`config.mk`:
```
export PLATFORM = ihp-sg13g2
export DESIGN_NAME = seg_display_arbiter_flat
export DESIGN_NICKNAME = d
export VERILOG_FILES = /design/src/rtl/seg_ctrl_pkg.sv /design/src/rtl/seg_display_arbiter_if.sv /design/src/rtl/seg_hold_timer.sv /design/src/rtl/seg_display_arbiter.sv /design/src/flat_wrapper.sv
export SDC_FILE = /design/constraint.sdc
export NUM_CORES = 1
export LEC_CHECK = 0
export ABC_AREA = 1
export BUFFER_PORTS_ARGS = -buffer_cell sg13g2_buf_4
export CORE_MARGIN = 35
export CORE_UTILIZATION = 53
export CTS_CLUSTER_SIZE = 7
export DETAILED_ROUTE_END_ITERATION = 7
export MAX_ROUTING_LAYER = Metal4
export PLACE_DENSITY = 0.79
export SYNTH_ARGS = -nofsm -noshare
export SYNTH_HDL_FRONTEND = slang
export SYNTH_SLANG_ARGS = --single-unit
```
`constraint.sdc`:
```
create_clock -name clk -period 3.8 [get_ports clk]
set_clock_uncertainty 0.05 [all_clocks]
set_input_delay 0.38 -clock clk [delete_from_list [all_inputs] [get_ports clk]]
set_output_delay 0.38 -clock clk [all_outputs]
set_load 0.005 [all_outputs]
```
`src/rtl/seg_ctrl_pkg.sv`:
```
// Shared definitions for the seven-segment display arbiter: FSM states,
// the blank digit code and the 16-bit digit packing.
package seg_ctrl_pkg;

  typedef enum logic [1:0] {
    ST_IDLE,
    ST_GAP,
    ST_OWN
  } state_e;

  localparam logic [3:0]  BLANK_DIGIT = 4'hA;
  localparam logic [15:0] BLANK_WORD  = {4{BLANK_DIGIT}};

  localparam int unsigned DIGIT_W  = 4;
  localparam int unsigned DIG0_LSB = 0;
  localparam int unsigned DIG1_LSB = 4;
  localparam int unsigned DIG2_LSB = 8;
  localparam int unsigned DIG3_LSB = 12;

endpackage

```
`src/rtl/seg_display_arbiter_if.sv`:
```
// Requester-side and display-side signals of the display arbiter.
interface seg_display_arbiter_if;
  logic        req0;
  logic [15:0] data0;
  logic        req1;
  logic [15:0] data1;
  logic        gnt0;
  logic        gnt1;
  logic [3:0]  val3;
  logic [3:0]  val2;
  logic [3:0]  val1;
  logic [3:0]  val0;
  logic        blank;

  modport master (
    output req0, data0, req1, data1,
    input  gnt0, gnt1, val3, val2, val1, val0, blank
  );

  modport slave (
    input  req0, data0, req1, data1,
    output gnt0, gnt1, val3, val2, val1, val0, blank
  );
endinterface

```
`src/rtl/seg_hold_timer.sv`:
```
// Loadable down-counter that saturates at zero and flags when it is there.
module seg_hold_timer #(
  parameter int unsigned CNT_W = 26
) (
  input  logic             clk,
  input  logic             rst_n,
  input  logic             load,
  input  logic [CNT_W-1:0] load_val,
  output logic             zero
);

  logic [CNT_W-1:0] cnt_q;
  logic [CNT_W-1:0] cnt_d;

  always_comb begin
    cnt_d = cnt_q;
    if (load) begin
      cnt_d = load_val;
    end else if (cnt_q != '0) begin
      cnt_d = cnt_q - 1'b1;
    end
  end

  always_ff @(posedge clk or negedge rst_n) begin
    if (!rst_n) begin
      cnt_q <= '0;
    end else begin
      cnt_q <= cnt_d;
    end
  end

  assign zero = (cnt_q == '0);

endmodule

```
`src/rtl/seg_display_arbiter.sv`:
```
// Round-robin owner of the shared 4-digit display with a minimum hold
// time per owner and a blanked gap before each new owner is shown.
module seg_display_arbiter
  import seg_ctrl_pkg::*;
#(
  parameter int unsigned HOLD_CYCLES  = 50_000_000,
  parameter int unsigned BLANK_CYCLES = 65_536,
  parameter int unsigned CNT_W        = 26
) (
  input  logic                 clk,
  input  logic                 rst_n,
  seg_display_arbiter_if.slave bus
);

  localparam logic [CNT_W-1:0] BLANK_LOAD = CNT_W'(BLANK_CYCLES - 1);
  localparam logic [CNT_W-1:0] HOLD_LOAD  = CNT_W'(HOLD_CYCLES - 1);

  state_e      state_q, state_d;
  logic        pend_q, pend_d;
  logic        last_q, last_d;
  logic [1:0]  gnt_q, gnt_d;
  logic [15:0] vals_q, vals_d;
  logic        blank_q, blank_d;

  logic             tmr_load;
  logic [CNT_W-1:0] tmr_val;
  logic             tmr_zero;

  logic [1:0]  req;
  logic [15:0] data_pend;
  logic [15:0] data_own;

  assign req       = {bus.req1, bus.req0};
  assign data_pend = pend_q ? bus.data1 : bus.data0;
  // The owner is always the most recently granted requester.
  assign data_own  = last_q ? bus.data1 : bus.data0;

  seg_hold_timer #(
    .CNT_W (CNT_W)
  ) u_timer (
    .clk      (clk),
    .rst_n    (rst_n),
    .load     (tmr_load),
    .load_val (tmr_val),
    .zero     (tmr_zero)
  );

  always_comb begin
    state_d  = state_q;
    pend_d   = pend_q;
    last_d   = last_q;
    gnt_d    = gnt_q;
    vals_d   = vals_q;
    blank_d  = blank_q;
    tmr_load = 1'b0;
    tmr_val  = '0;

    case (state_q)
      ST_IDLE: begin
        if (|req) begin
          // A lone requester wins outright; a tie goes to the one not served last.
          pend_d   = (&req) ? ~last_q : req[1];
          state_d  = ST_GAP;
          tmr_load = 1'b1;
          tmr_val  = BLANK_LOAD;
        end
      end

      ST_GAP: begin
        if (tmr_zero) begin
          if (req[pend_q]) begin
            state_d  = ST_OWN;
            gnt_d    = pend_q ? 2'b10 : 2'b01;
            blank_d  = 1'b0;
            vals_d   = data_pend;
            last_d   = pend_q;
            tmr_load = 1'b1;
            tmr_val  = HOLD_LOAD;
          end else begin
            state_d = ST_IDLE;
          end
        end
      end

      ST_OWN: begin
        if (!req[last_q]) begin
          state_d = ST_IDLE;
          gnt_d   = '0;
          blank_d = 1'b1;
          vals_d  = BLANK_WORD;
        end else if (tmr_zero && req[~last_q]) begin
          state_d  = ST_GAP;
          pend_d   = ~last_q;
          gnt_d    = '0;
          blank_d  = 1'b1;
          vals_d   = BLANK_WORD;
          tmr_load = 1'b1;
          tmr_val  = BLANK_LOAD;
        end else begin
          vals_d = data_own;
        end
      end

      default: begin
        state_d = ST_IDLE;
        gnt_d   = '0;
        blank_d = 1'b1;
        vals_d  = BLANK_WORD;
      end
    endcase
  end

  always_ff @(posedge clk or negedge rst_n) begin
    if (!rst_n) begin
      state_q <= ST_IDLE;
      pend_q  <= 1'b0;
      last_q  <= 1'b1;
      gnt_q   <= '0;
      vals_q  <= BLANK_WORD;
      blank_q <= 1'b1;
    end else begin
      state_q <= state_d;
      pend_q  <= pend_d;
      last_q  <= last_d;
      gnt_q   <= gnt_d;
      vals_q  <= vals_d;
      blank_q <= blank_d;
    end
  end

  assign bus.gnt0  = gnt_q[0];
  assign bus.gnt1  = gnt_q[1];
  assign bus.blank = blank_q;
  assign bus.val3  = vals_q[DIG3_LSB +: DIGIT_W];
  assign bus.val2  = vals_q[DIG2_LSB +: DIGIT_W];
  assign bus.val1  = vals_q[DIG1_LSB +: DIGIT_W];
  assign bus.val0  = vals_q[DIG0_LSB +: DIGIT_W];

endmodule

```
`src/flat_wrapper.sv`:
```
// flat-port wrapper written by rule: the top's interface ports become plain ports
module seg_display_arbiter_flat import seg_ctrl_pkg::*;
#(
  parameter int unsigned HOLD_CYCLES  = 50_000_000,
  parameter int unsigned BLANK_CYCLES = 65_536,
  parameter int unsigned CNT_W        = 26
)
  (clk, rst_n, bus_req0, bus_data0, bus_req1, bus_data1, bus_gnt0, bus_gnt1, bus_val3, bus_val2, bus_val1, bus_val0, bus_blank);
  seg_display_arbiter_if bus_i ();
  input  logic clk;
  input  logic rst_n;
  input wire logic [$bits(bus_i.req0)-1:0] bus_req0;
  input wire logic [$bits(bus_i.data0)-1:0] bus_data0;
  input wire logic [$bits(bus_i.req1)-1:0] bus_req1;
  input wire logic [$bits(bus_i.data1)-1:0] bus_data1;
  output wire logic [$bits(bus_i.gnt0)-1:0] bus_gnt0;
  output wire logic [$bits(bus_i.gnt1)-1:0] bus_gnt1;
  output wire logic [$bits(bus_i.val3)-1:0] bus_val3;
  output wire logic [$bits(bus_i.val2)-1:0] bus_val2;
  output wire logic [$bits(bus_i.val1)-1:0] bus_val1;
  output wire logic [$bits(bus_i.val0)-1:0] bus_val0;
  output wire logic [$bits(bus_i.blank)-1:0] bus_blank;
  assign bus_i.req0 = bus_req0;
  assign bus_i.data0 = bus_data0;
  assign bus_i.req1 = bus_req1;
  assign bus_i.data1 = bus_data1;
  assign bus_gnt0 = bus_i.gnt0;
  assign bus_gnt1 = bus_i.gnt1;
  assign bus_val3 = bus_i.val3;
  assign bus_val2 = bus_i.val2;
  assign bus_val1 = bus_i.val1;
  assign bus_val0 = bus_i.val0;
  assign bus_blank = bus_i.blank;
  seg_display_arbiter #(.HOLD_CYCLES(HOLD_CYCLES), .BLANK_CYCLES(BLANK_CYCLES), .CNT_W(CNT_W)) u_core (.clk(clk), .rst_n(rst_n), .bus(bus_i));
endmodule
```
==> results.ini, run 1 <==
[outcome]
status = complete, no violations

[clock_network]
cts_setup_buffers = 0
cts_hold_buf = 0
clock_sinks = 49
cts_resized = 0
clkTransAtPathRegs_ps = 50
clk_latency_ps = 230
clockBufferDepth = 2
cts_tree = built
cts_max_level = 3
cts_root_buf = buf_4
cts_buffers = 9

[placement]
place_congestion = 0.6262
dp_hpwl_um = 7864
portBuffers = 54

[layout]
area_growth_pct = 20.46
nNetsFinal = 415
final_util_pct = 68.74
drive_above_1_share_pct = 19.79
antennaDiodeCount = 0

[drt]
vias = 2235
routed_wl_um = 9698
drt_first_pass_iters = 4
wl_per_cell_um = 25.26
wl_metal3_um = 3721
dr_wl_metal4_um = 354
wl_metal2_um = 5622
vias_per_cell = 5.820
drcViolationCount = 0
postRouteAntennaNets = 0
drtIter0Drc = 133

[global_route]
grt_usage_pct = 6.977
grt_pass1_vias = 2351
grt_max_degree = 9
grt_antenna_before_repair = 0
grt_pass1_wl_um = 15120
overflow = 0

[floorplan]
fp.dieH_um = 163.4
dieWidth_um = 163.4
core_um2 = 8096
ios = 55
dieArea_um2 = 26690
start_util_pct = 57.06
rows = 23
tap_cells = 0

[run]
cap_violations = 0

[pwr]
p_sw_mw = 0.1408
seqPwrFrac_pct = 71.7
p_clk_share_pct = 23.0
fin_total_pwr_mw = 0.9259
swShare_pct = 15.21
p_leak_nw = 192.5
p_per_area_nw_per_um2 = 166.4
internal_power_mw = 0.7849
pwr-share-comb_pct = 5.3
ir_worst_vdd_mv = 1.213

[critical_path]
endpoint_kind = flop
crit_slowest_cell = dfrbpq_1
critical_path_buf_inv_count = 3
cp-start-kind = flop
worstPathRequired_ps = 3850
crit_chain = nor2_2 -> nand3_1 -> nor3_2 -> nand3_1 -> nor3_2 -> nand3_1 -> nor3_2 -> inv_2 -> nor2_2 -> nand2_1 -> nand2_2 -> buf_1 -> buf_1 -> nand3_1 -> o21ai_1
criticalPathCategory = reg -> reg
max_stage_delay_ps = 210
cp_top_family = simple AND/OR/NAND/NOR gates
timing.critical_path.mode_cell = nand3_1
path_max_fanout = 7
arrival_ps = 2410

[yosys]
synth_xor_area_share_pct = 2.200
synth_mux_area_share_pct = 0
post-synth-top-area-fraction_pct = 51.97
synth_top_area_cell = dfrbpq_1
synthSimpleGateAreaFrac_pct = 23.84
syn_avg_cell_area_um2 = 15.05
yosysWarningCount = 1
synth_cells = 307
synth_area_um2 = 4619
ys_ff_latch = 49
synth_comb_area_leader = simple AND/OR/NAND/NOR gates
syn_nets = 343
yosysSeqAreaShare_pct = 51.97
ys_types = 28
synth_top_cells_by_area = dfrbpq_1, nand2_1, o21ai_1
synth-compound-area-share_pct = 13.90

[timing]
drv_fanout = 0
period_needed_ps = 2358
fmaxAchievable_mhz = 424.1
min_period_over_period_pct = 62.06
max_slew.worst_pin.slew_ps = 404.6
hold_viol_final = 0
slew_viol_final = 0
setup_violations = 0
hold_ws_ps = 253.5
tns_ps = 0
rsz0062_at_grt = false
max-slew-margin-rel_pct = 83.86

[min_path]
min_path_type = reg -> reg

-- worst register-to-register path, delay by kind of cell (launching register included) --
kind,cells,stage delay [ps]
AOI/OAI and AO/OA,1,50
buffers and inverters,3,410
DFF,1,210
and+or+nand+nor,11,1470
-- sequential cells by signal (all words and copies together) (netlist names) --
register              count
u_core.u_timer.cnt_q     26
u_core.last_q             1
u_core.state_q            2
u_core.pend_q             1
u_core.gnt_q              2
u_core.bus.blank          1
u_core.vals_q            16
-- layout by cell type (no fill, tap or decap), drive strengths merged --
master  instances
nor2           24
nor4            1
o21ai          32
nand2b          2
dfrbpq         49
a22oi           4
nor3           11
xor2            3
nor2b           2
nand2          72
or2             1
buf            80
xnor2           4
inv            50
a221oi          8
a21oi          17
and2            1
nand3          18
nand3b          2
a21o            3
-- path summary, 6_finish.rpt --
check | startpoint | to | slack (ps) | cells past startpoint
setup / recovery | u_core.u_timer.cnt_q[0] | u_core.vals_q[13] | 1440 | 15
hold / removal | u_core.vals_q[2] | u_core.vals_q[2] | 250 | 2
setup reg to reg | u_core.u_timer.cnt_q[0] | u_core.vals_q[13] | 1440 | 15
hold reg to reg | u_core.vals_q[2] | u_core.vals_q[2] | 250 | 2
max in group asynchronous | rst_n | u_core.u_timer.cnt_q[19] | 2440 | 5
min in group asynchronous | rst_n | u_core.vals_q[6] | 270 | 1
-- final cells by class --
cell class	count	area [µm²]
timing repair buffer	71	907.2
inverter	43	243.1
fill	396	2531
sequential	49	2400
clock buffer	9	130.6
multi-input combinational	205	1845
clock inverter	7	38.10
-- metal layers --
metal / up-vias / share of wire (%) / track usage (%)
Metal3: 50 / 38 / 7.176
Metal2: 996 / 58 / 13.70
Metal4: 0 / 3.7 / 0
Metal1: 1189 / - / -
Metal5: - / 0 / -
-- cell families (layout without fill, tap and decap cells) --
group / after synthesis / after routing
compound gates: 64 / 64
flops: 49 / 49
xor+xnor: 7 / 7
buf+inv: 53 / 130
simple gates: 134 / 134
-- cells in the mapped netlist --
cell      instances
a21o_1            3
a21oi_1          17
a221oi_1          8
a22oi_1           4
and2_1            1
buf_1             3
buf_2             2
buf_4             3
buf_8             2
dfrbpq_1         49
inv_1            40
inv_2             2
inv_4             1
nand2_1          69
nand2_2           3
nand2b_1          2
nand3_1          18
nand3b_1          2
nor2_1           21
nor2_2            3
nor2b_1           2
nor3_1            7
nor3_2            4
nor4_1            1
o21ai_1          32
or2_1             1
xnor2_1           4
xor2_1            3
-- stage by stage --
step	setup slack (ps)	instance area, µm²	cells
6_report	1442	5565	384
5_1_grt	1197	5565	384
4_1_cts	1480	5565	384
3_5_place_dp	1501	5396	368
3_3_place_gp	1666	5396	368
2_1_floorplan	2027	4619	307
-- power by group through the flow --
stage	registers, mW	logic [mW]	clock network (mW)
3_5_place_dp	0.672	0.0500	0
6_report	0.664	0.0491	0.213
2_1_floorplan	0.672	0.00947	0
3_3_place_gp	0.672	0.0492	0
5_1_grt	0.663	0.0536	0.236
4_1_cts	0.664	0.0502	0.217
No activity file was read; power rests on OpenSTA's default activity.
==> run 2, diff against run 1 <==
--- a/config.mk
+++ b/config.mk
@@ -8,11 +8,11 @@
 export ABC_AREA = 1
 export BUFFER_PORTS_ARGS = -buffer_cell sg13g2_buf_4
 export CORE_MARGIN = 35
-export CORE_UTILIZATION = 53
+export CORE_UTILIZATION = 50
 export CTS_CLUSTER_SIZE = 7
 export DETAILED_ROUTE_END_ITERATION = 7
 export MAX_ROUTING_LAYER = Metal4
-export PLACE_DENSITY = 0.79
+export PLACE_DENSITY = 0.78
 export SYNTH_ARGS = -nofsm -noshare
 export SYNTH_HDL_FRONTEND = slang
 export SYNTH_SLANG_ARGS = --single-unit
==> constraint.sdc (replaced) <==
create_clock -name clk -period 2 [get_ports clk]
set_clock_uncertainty 0.05 [all_clocks]
set_input_delay 0.2 -clock clk [delete_from_list [all_inputs] [get_ports clk]]
set_output_delay 0.2 -clock clk [all_outputs]
set_load 0.005 [all_outputs]
==> results.ini, run 2 (same netlist as run 1, synthesis figures left out) <==
[timing]
max-slew-margin-rel_pct = 83.64  ; -0.22 points
hold_viol_final = 0  ; unchanged
max_slew.worst_pin.slew_ps = 410.2  ; +5.591 ps
setup_violations = 0  ; unchanged
setup_ws_ps = 16.76  ; -1425 ps
min_period_over_period_pct = 99.16  ; +37 points
slew_viol_final = 0  ; unchanged
fmaxAchievable_mhz = 504.2  ; +19%
rsz0062_at_grt = true
drv_fanout = 0  ; unchanged
period_needed_ps = 1983  ; -374.9 ps

[pwr]
ir_worst_vdd_mv = 5.666  ; +370%
pwr-share-comb_pct = 5.4  ; about the same
swShare_pct = 14.76  ; -0.45 points
p_per_area_nw_per_um2 = 299.8  ; +80%
fin_total_pwr_mw = 1.752  ; +89%
p_clk_share_pct = 22.5  ; -0.5 points
p_sw_mw = 0.2584  ; +84%
p_leak_nw = 213.9  ; +11%
internal_power_mw = 1.493  ; +90%
seqPwrFrac_pct = 72.1  ; +0.4 points

[critical_path]
cp_top_family = simple AND/OR/NAND/NOR gates
crit_cells = 14  ; -1
criticalPathCategory = reg -> reg
crit_chain = nor2_2 -> nand3_1 -> nor3_2 -> nand3_1 -> nor3_2 -> nand3_1 -> nor3_2 -> inv_2 -> nor2_2 -> nand3_1 -> nand2_2 -> buf_8 -> nor3_2 -> nor3_1
worstPathRequired_ps = 2050  ; -1800 ps
endpoint_kind = flop
reg2reg_depth = 14  ; -1
path_max_fanout = 6  ; -1
cp-start-kind = flop
critical_path_buf_inv_count = 2  ; -1
arrival_ps = 2040  ; -370 ps
crit_slowest_cell = dfrbpq_2
max_stage_delay_ps = 200  ; about the same

[layout]
final_common_cell = nand2_1
final_cell_mix = nand2_1, buf_4, dfrbpq_1
largest_register = u_core.u_timer.cnt_q
drive_above_1_share_pct = 24.88  ; +5.1 points
nNetsFinal = 437  ; +5.3%
final_util_pct = 67.08  ; -1.7 points
area_growth_pct = 26.47
antennaDiodeCount = 0  ; unchanged
reg_top3 = u_core.u_timer.cnt_q x26, u_core.vals_q x16
fillers = 450  ; +14%
largest_reg_flops = 26  ; unchanged

[drt]
vias_per_cell = 5.697  ; -2.1%
wl_per_cell_um = 24.78  ; -1.9%
drtIter0Drc = 147  ; +11%
drcViolationCount = 0  ; unchanged
routed_wl_um = 10060  ; +3.7%
drt_first_pass_iters = 4  ; unchanged
vias = 2313  ; +3.5%
postRouteAntennaNets = 0  ; unchanged

[clock_network]
clockBufferDepth = 2  ; unchanged
clock_sinks = 49  ; unchanged
cts_buffers = 9  ; unchanged
cts_max_level = 3  ; unchanged
cts_tree = built
cts_hold_buf = 0  ; unchanged
cts_root_buf = buf_4
clk_latency_ps = 230  ; about the same
clkTransAtPathRegs_ps = 50  ; about the same

[global_route]
overflow = 0  ; unchanged
grt_antenna_before_repair = 0  ; unchanged
grt_pass1_vias = 2314  ; -1.6%
grt_usage_pct = 6.467  ; -0.51 points
grt_pass1_wl_um = 14770  ; -2.3%
grt_max_degree = 9  ; unchanged

[floorplan]
dieWidth_um = 166.1  ; +1.7%
rows = 24  ; +4.3%
core_um2 = 8709  ; +7.6%
tap_cells = 0  ; unchanged
ios = 55  ; unchanged
start_util_pct = 53.04  ; -4.0 points
dieArea_um2 = 27600  ; +3.4%
fp.dieH_um = 166.1  ; +1.7%

[run]
cap_violations = 0  ; unchanged

[placement]
post-place-ws_ps = 61.50  ; -1439 ps
place_congestion = 0.6160  ; -1.6%
dp_hpwl_um = 7949  ; +1.1%
portBuffers = 54  ; unchanged

[outcome]
status = complete, no violations

[min_path]
min_path_type = in -> async

## run 2: metrics by stage
step	TNS [ps]	hold slack, ps	std cells	instance area [µm²]
after global placement	0	235.0	373	5441
after CTS	0	81.71	389	5610
after detailed placement	0	237.2	373	5441
final	0	89.44	406	5842
after floorplan	0	225.9	307	4619
after global routing	-3775	68.48	406	5842
## run 2: metal layers
layer | track usage, % | wire length (µm) | part of all wire [%] | vias to the layer above
Metal3 | 6.670 | 3837 | 38 | 48
Metal2 | 12.68 | 5996 | 60 | 1034
Metal5 | - | 0 | 0 | -
Metal4 | 0 | 224 | 2.2 | 0
Metal1 | - | - | - | 1231
## run 2: layout make-up
class	instances	area, µm²	area share [%]
Clock buffer	9	130.6	2.236
Clock inverter	7	38.10	0.6522
Sequential cell	49	2404	41.15
Multi-Input combinational cell	205	1882	32.20
Timing Repair Buffer	93	1139	19.50
Inverter	43	248.6	4.255
## run 2: worst paths after layout
| check | from | to | slack [ps] |
|---|---|---|---|
| worst max-delay path | u_core.u_timer.cnt_q[0] | u_core.u_timer.cnt_q[22] | 20 |
| worst min-delay path | rst_n | u_core.vals_q[15] | 90 |
| min in group clk | bus_data1[2] | u_core.vals_q[2] | 150 |
| max in group asynchronous | rst_n | u_core.gnt_q[0] | 1280 |
| worst min register to register | u_core.vals_q[4] | u_core.vals_q[4] | 250 |
| worst max register to register | u_core.u_timer.cnt_q[0] | u_core.u_timer.cnt_q[22] | 20 |
## run 2: power groups by stage
stage / sequential (mW) / combinational (mW) / clock [mW]
after floorplan: 1.28 / 0.0180 / 0
after global placement: 1.28 / 0.0939 / 0
after detailed placement: 1.28 / 0.0957 / 0
after CTS: 1.26 / 0.0961 / 0.400
after global routing: 1.26 / 0.103 / 0.428
final: 1.26 / 0.0946 / 0.394
## run 2: repair_timing
item	in CTS	in global routing
setup endpoints to repair	0	46
resized for setup	0	25
hold endpoints to repair	0	0
setup buffers	0	18
## run 2: worst reg2reg max path: stages, from the launching register on
cell and delay (ps):
dfrbpq_2 200, nor2_2 80, nand3_1 150, nor3_2 140
nand3_1 160, nor3_2 130, nand3_1 140, nor3_2 140
inv_2 60, nor2_2 110, nand3_1 130, nand2_2 130
buf_8 100, nor3_2 50, nor3_1 80
==> run 3, diff against run 2 <==
--- a/config.mk
+++ b/config.mk
@@ -5,10 +5,9 @@
 export SDC_FILE = /design/constraint.sdc
 export NUM_CORES = 1
 export LEC_CHECK = 0
-export ABC_AREA = 1
 export BUFFER_PORTS_ARGS = -buffer_cell sg13g2_buf_4
 export CORE_MARGIN = 35
-export CORE_UTILIZATION = 50
+export CORE_UTILIZATION = 51
 export CTS_CLUSTER_SIZE = 7
 export DETAILED_ROUTE_END_ITERATION = 7
 export MAX_ROUTING_LAYER = Metal4
==> results.ini, run 3 <==
[outcome]
status = complete, no violations

[yosys]
synth_top_cells_by_area = dfrbpq_1, o21ai_1, nand2_1
post-synth-top-area-fraction_pct = 48.31  ; -3.7 points
synth_most_common_cell = o21ai_1
synth_area_um2 = 4970  ; +7.6%
synth_top_area_cell = dfrbpq_1
yosysWarningCount = 1  ; unchanged
synth-main-ff-cell = dfrbpq_1
synth_commonest_cells = o21ai_1, dfrbpq_1, nand2_1
yosysSeqAreaShare_pct = 48.31  ; -3.7 points
synth_cells = 312  ; +1.6%
syn_nets = 348  ; +1.5%
ys_types = 30  ; +7.1%
syn_avg_cell_area_um2 = 15.93  ; +5.9%
ys_ff_latch = 49  ; unchanged

[global_route]
grt_antenna_before_repair = 0  ; unchanged
grt_pass1_vias = 2516  ; +8.7%
grt_pass1_wl_um = 16340  ; +11%
grt_usage_pct = 6.915  ; +0.45 points
overflow = 0  ; unchanged
grt_max_degree = 9  ; unchanged

[critical_path]
arrival_ps = 1800  ; -240 ps
cp_top_family = simple AND/OR/NAND/NOR gates
timing.critical_path.mode_cell = nor4_2
crit_slowest_cell = nor4_2
max_stage_delay_ps = 360  ; +160 ps
path_max_fanout = 8  ; +2
crit_chain = nor4_2 -> nand4_1 -> nor4_2 -> a21oi_2 -> buf_1 -> o21ai_1
criticalPathCategory = reg -> reg
cp-start-kind = flop
critical_path_buf_inv_count = 1  ; -1
endpoint_kind = flop
worstPathRequired_ps = 2040  ; about the same

[min_path]
min_path_type = in -> async

[layout]
antennaDiodeCount = 0  ; unchanged
drive_above_1_share_pct = 19.10  ; -5.8 points
final_common_cell = buf_4
final_cell_mix = buf_4, o21ai_1, dfrbpq_1
area_growth_pct = 20.96
final_cell_area_um2 = 6011  ; +2.9%
reg_top3 = u_core.u_timer.cnt_q x26, u_core.vals_q x16
largest_reg_flops = 26  ; unchanged
nNetsFinal = 429  ; -1.8%
largest_register = u_core.u_timer.cnt_q
fin_cells = 398  ; -2.0%
final_util_pct = 64.64  ; -2.4 points

[timing]
setup_violations = 0  ; unchanged
hold_viol_final = 0  ; unchanged
fmaxAchievable_mhz = 568.7  ; +13%
drv_fanout = 0  ; unchanged
min_period_over_period_pct = 87.92  ; -11 points
max-slew-margin-rel_pct = 84.28  ; +0.64 points
rsz0062_at_grt = false
tns_ps = 0  ; unchanged
max_slew.worst_pin.slew_ps = 394.1  ; -16.05 ps
hold_ws_ps = 130.8  ; +41.31 ps
period_needed_ps = 1758  ; -224.8 ps
slew_viol_final = 0  ; unchanged

[clock_network]
clockBufferDepth = 2  ; unchanged
cts_root_buf = buf_4
cts_resized = 0  ; unchanged
cts_buffers = 9  ; unchanged
clock_sinks = 49  ; unchanged
cts_hold_buf = 0  ; unchanged
clk_latency_ps = 230  ; about the same
clkTransAtPathRegs_ps = 50  ; about the same
cts_setup_buffers = 0  ; unchanged
cts_max_level = 3  ; unchanged
cts_tree = built

[floorplan]
ios = 55  ; unchanged
fp.dieH_um = 168.7  ; +1.6%
dieArea_um2 = 28460  ; +3.1%
dieWidth_um = 168.7  ; +1.6%
start_util_pct = 53.44  ; +0.40 points
core_um2 = 9299  ; +6.8%
rows = 25  ; +4.2%
tap_cells = 0  ; unchanged

[pwr]
p_leak_nw = 239.0  ; +12%
ir_worst_vdd_mv = 3.249  ; -43%
p_per_area_nw_per_um2 = 344.9  ; +15%

[placement]
placed_cells = 382  ; +2.4%
place_congestion = 0.6030  ; -2.1%
dp_hpwl_um = 8758  ; +10%
place_area_um2 = 5842  ; +7.4%
portBuffers = 54  ; unchanged

[drt]
vias_per_cell = 6.244  ; +9.6%
drt_first_pass_iters = 4  ; unchanged
wl_per_cell_um = 26.79  ; +8.1%
routed_wl_um = 10660  ; +6.0%
vias = 2485  ; +7.4%
drcViolationCount = 0  ; unchanged
postRouteAntennaNets = 0  ; unchanged
drtIter0Drc = 130  ; -12%

[run]
cap_violations = 0  ; unchanged

[run 3: changes by cell type after synthesis, sizes merged, moves of 5 or more]
cell	change
a221oi	-6
nor3	-6
nand2	-40
inv	-28
mux2	+6
nand3	-15
o21ai	+25
nor2b	+8
buf	+5
nor2	-8
nor4	+6
a22oi	+15
nand2b	+16
and2	+7
[run 3: where the power goes]
part	switching [mW]	internal [mW]	total (mW)
Clock	0.214	0.176	0.391
Sequential	0.0392	1.38	1.42
Combinational	0.130	0.132	0.262
Total	0.384	1.69	2.07
[run 3: final timing paths]
kind,end,start,slack (ps),depth (start not counted)
worst min-delay path,u_core.gnt_q[0],rst_n,130,1
worst max register to register,u_core.vals_q[2],u_core.u_timer.cnt_q[18],240,6
worst min register to register,u_core.vals_q[9],u_core.vals_q[9],240,2
max in group asynchronous,u_core.u_timer.cnt_q[1],rst_n,1230,4
worst max-delay path,u_core.vals_q[2],u_core.u_timer.cnt_q[18],240,6
min in group clk,u_core.vals_q[14],bus_data0[14],140,3
[run 3: per-stage QoR]
step	total power, mW	setup slack [ps]
after global routing	2.144	109.3
final	2.074	241.5
after CTS	2.081	222.6
after detailed placement	1.699	232.0
after floorplan	1.583	534.6
after global placement	1.691	351.9
[run 3: logic make-up after synthesis]
group                  count (synthesis)  share of synthesized area, %
multiplexers                           6                         2.191
AND/OR/NAND/NOR                      117                         22.42
buffers and inverters                 30                         4.491
AO/OA/AOI/OAI                        101                         19.96
flip-flops                            49                         48.31
XOR/XNOR                               9                         2.629
[run 3: final cells by class]
type	count	area (µm²)
Clock inverter	7	38.10
Inverter	15	81.65
Clock buffer	9	130.6
Fill cell	477	3288
Sequential cell	49	2400
Multi-Input combinational cell	233	2346
Timing Repair Buffer	85	1014
[run 3: layer usage]
layer / share of wire [%] / global-route usage, % / wire length, µm / up-vias
Metal5: 0 / - / 0 / -
Metal4: 3.5 / 0 / 372 / 0
Metal3: 41 / 7.400 / 4367 / 69
Metal2: 56 / 13.22 / 5921 / 1117
Metal1: - / - / - / 1299
[run 3: worst register-to-register path, stage by stage (launching register included)]
cell,delay [ps]
dfrbpq_1,230
nor4_2,180
nand4_1,300
nor4_2,360
a21oi_2,220
buf_1,160
o21ai_1,120
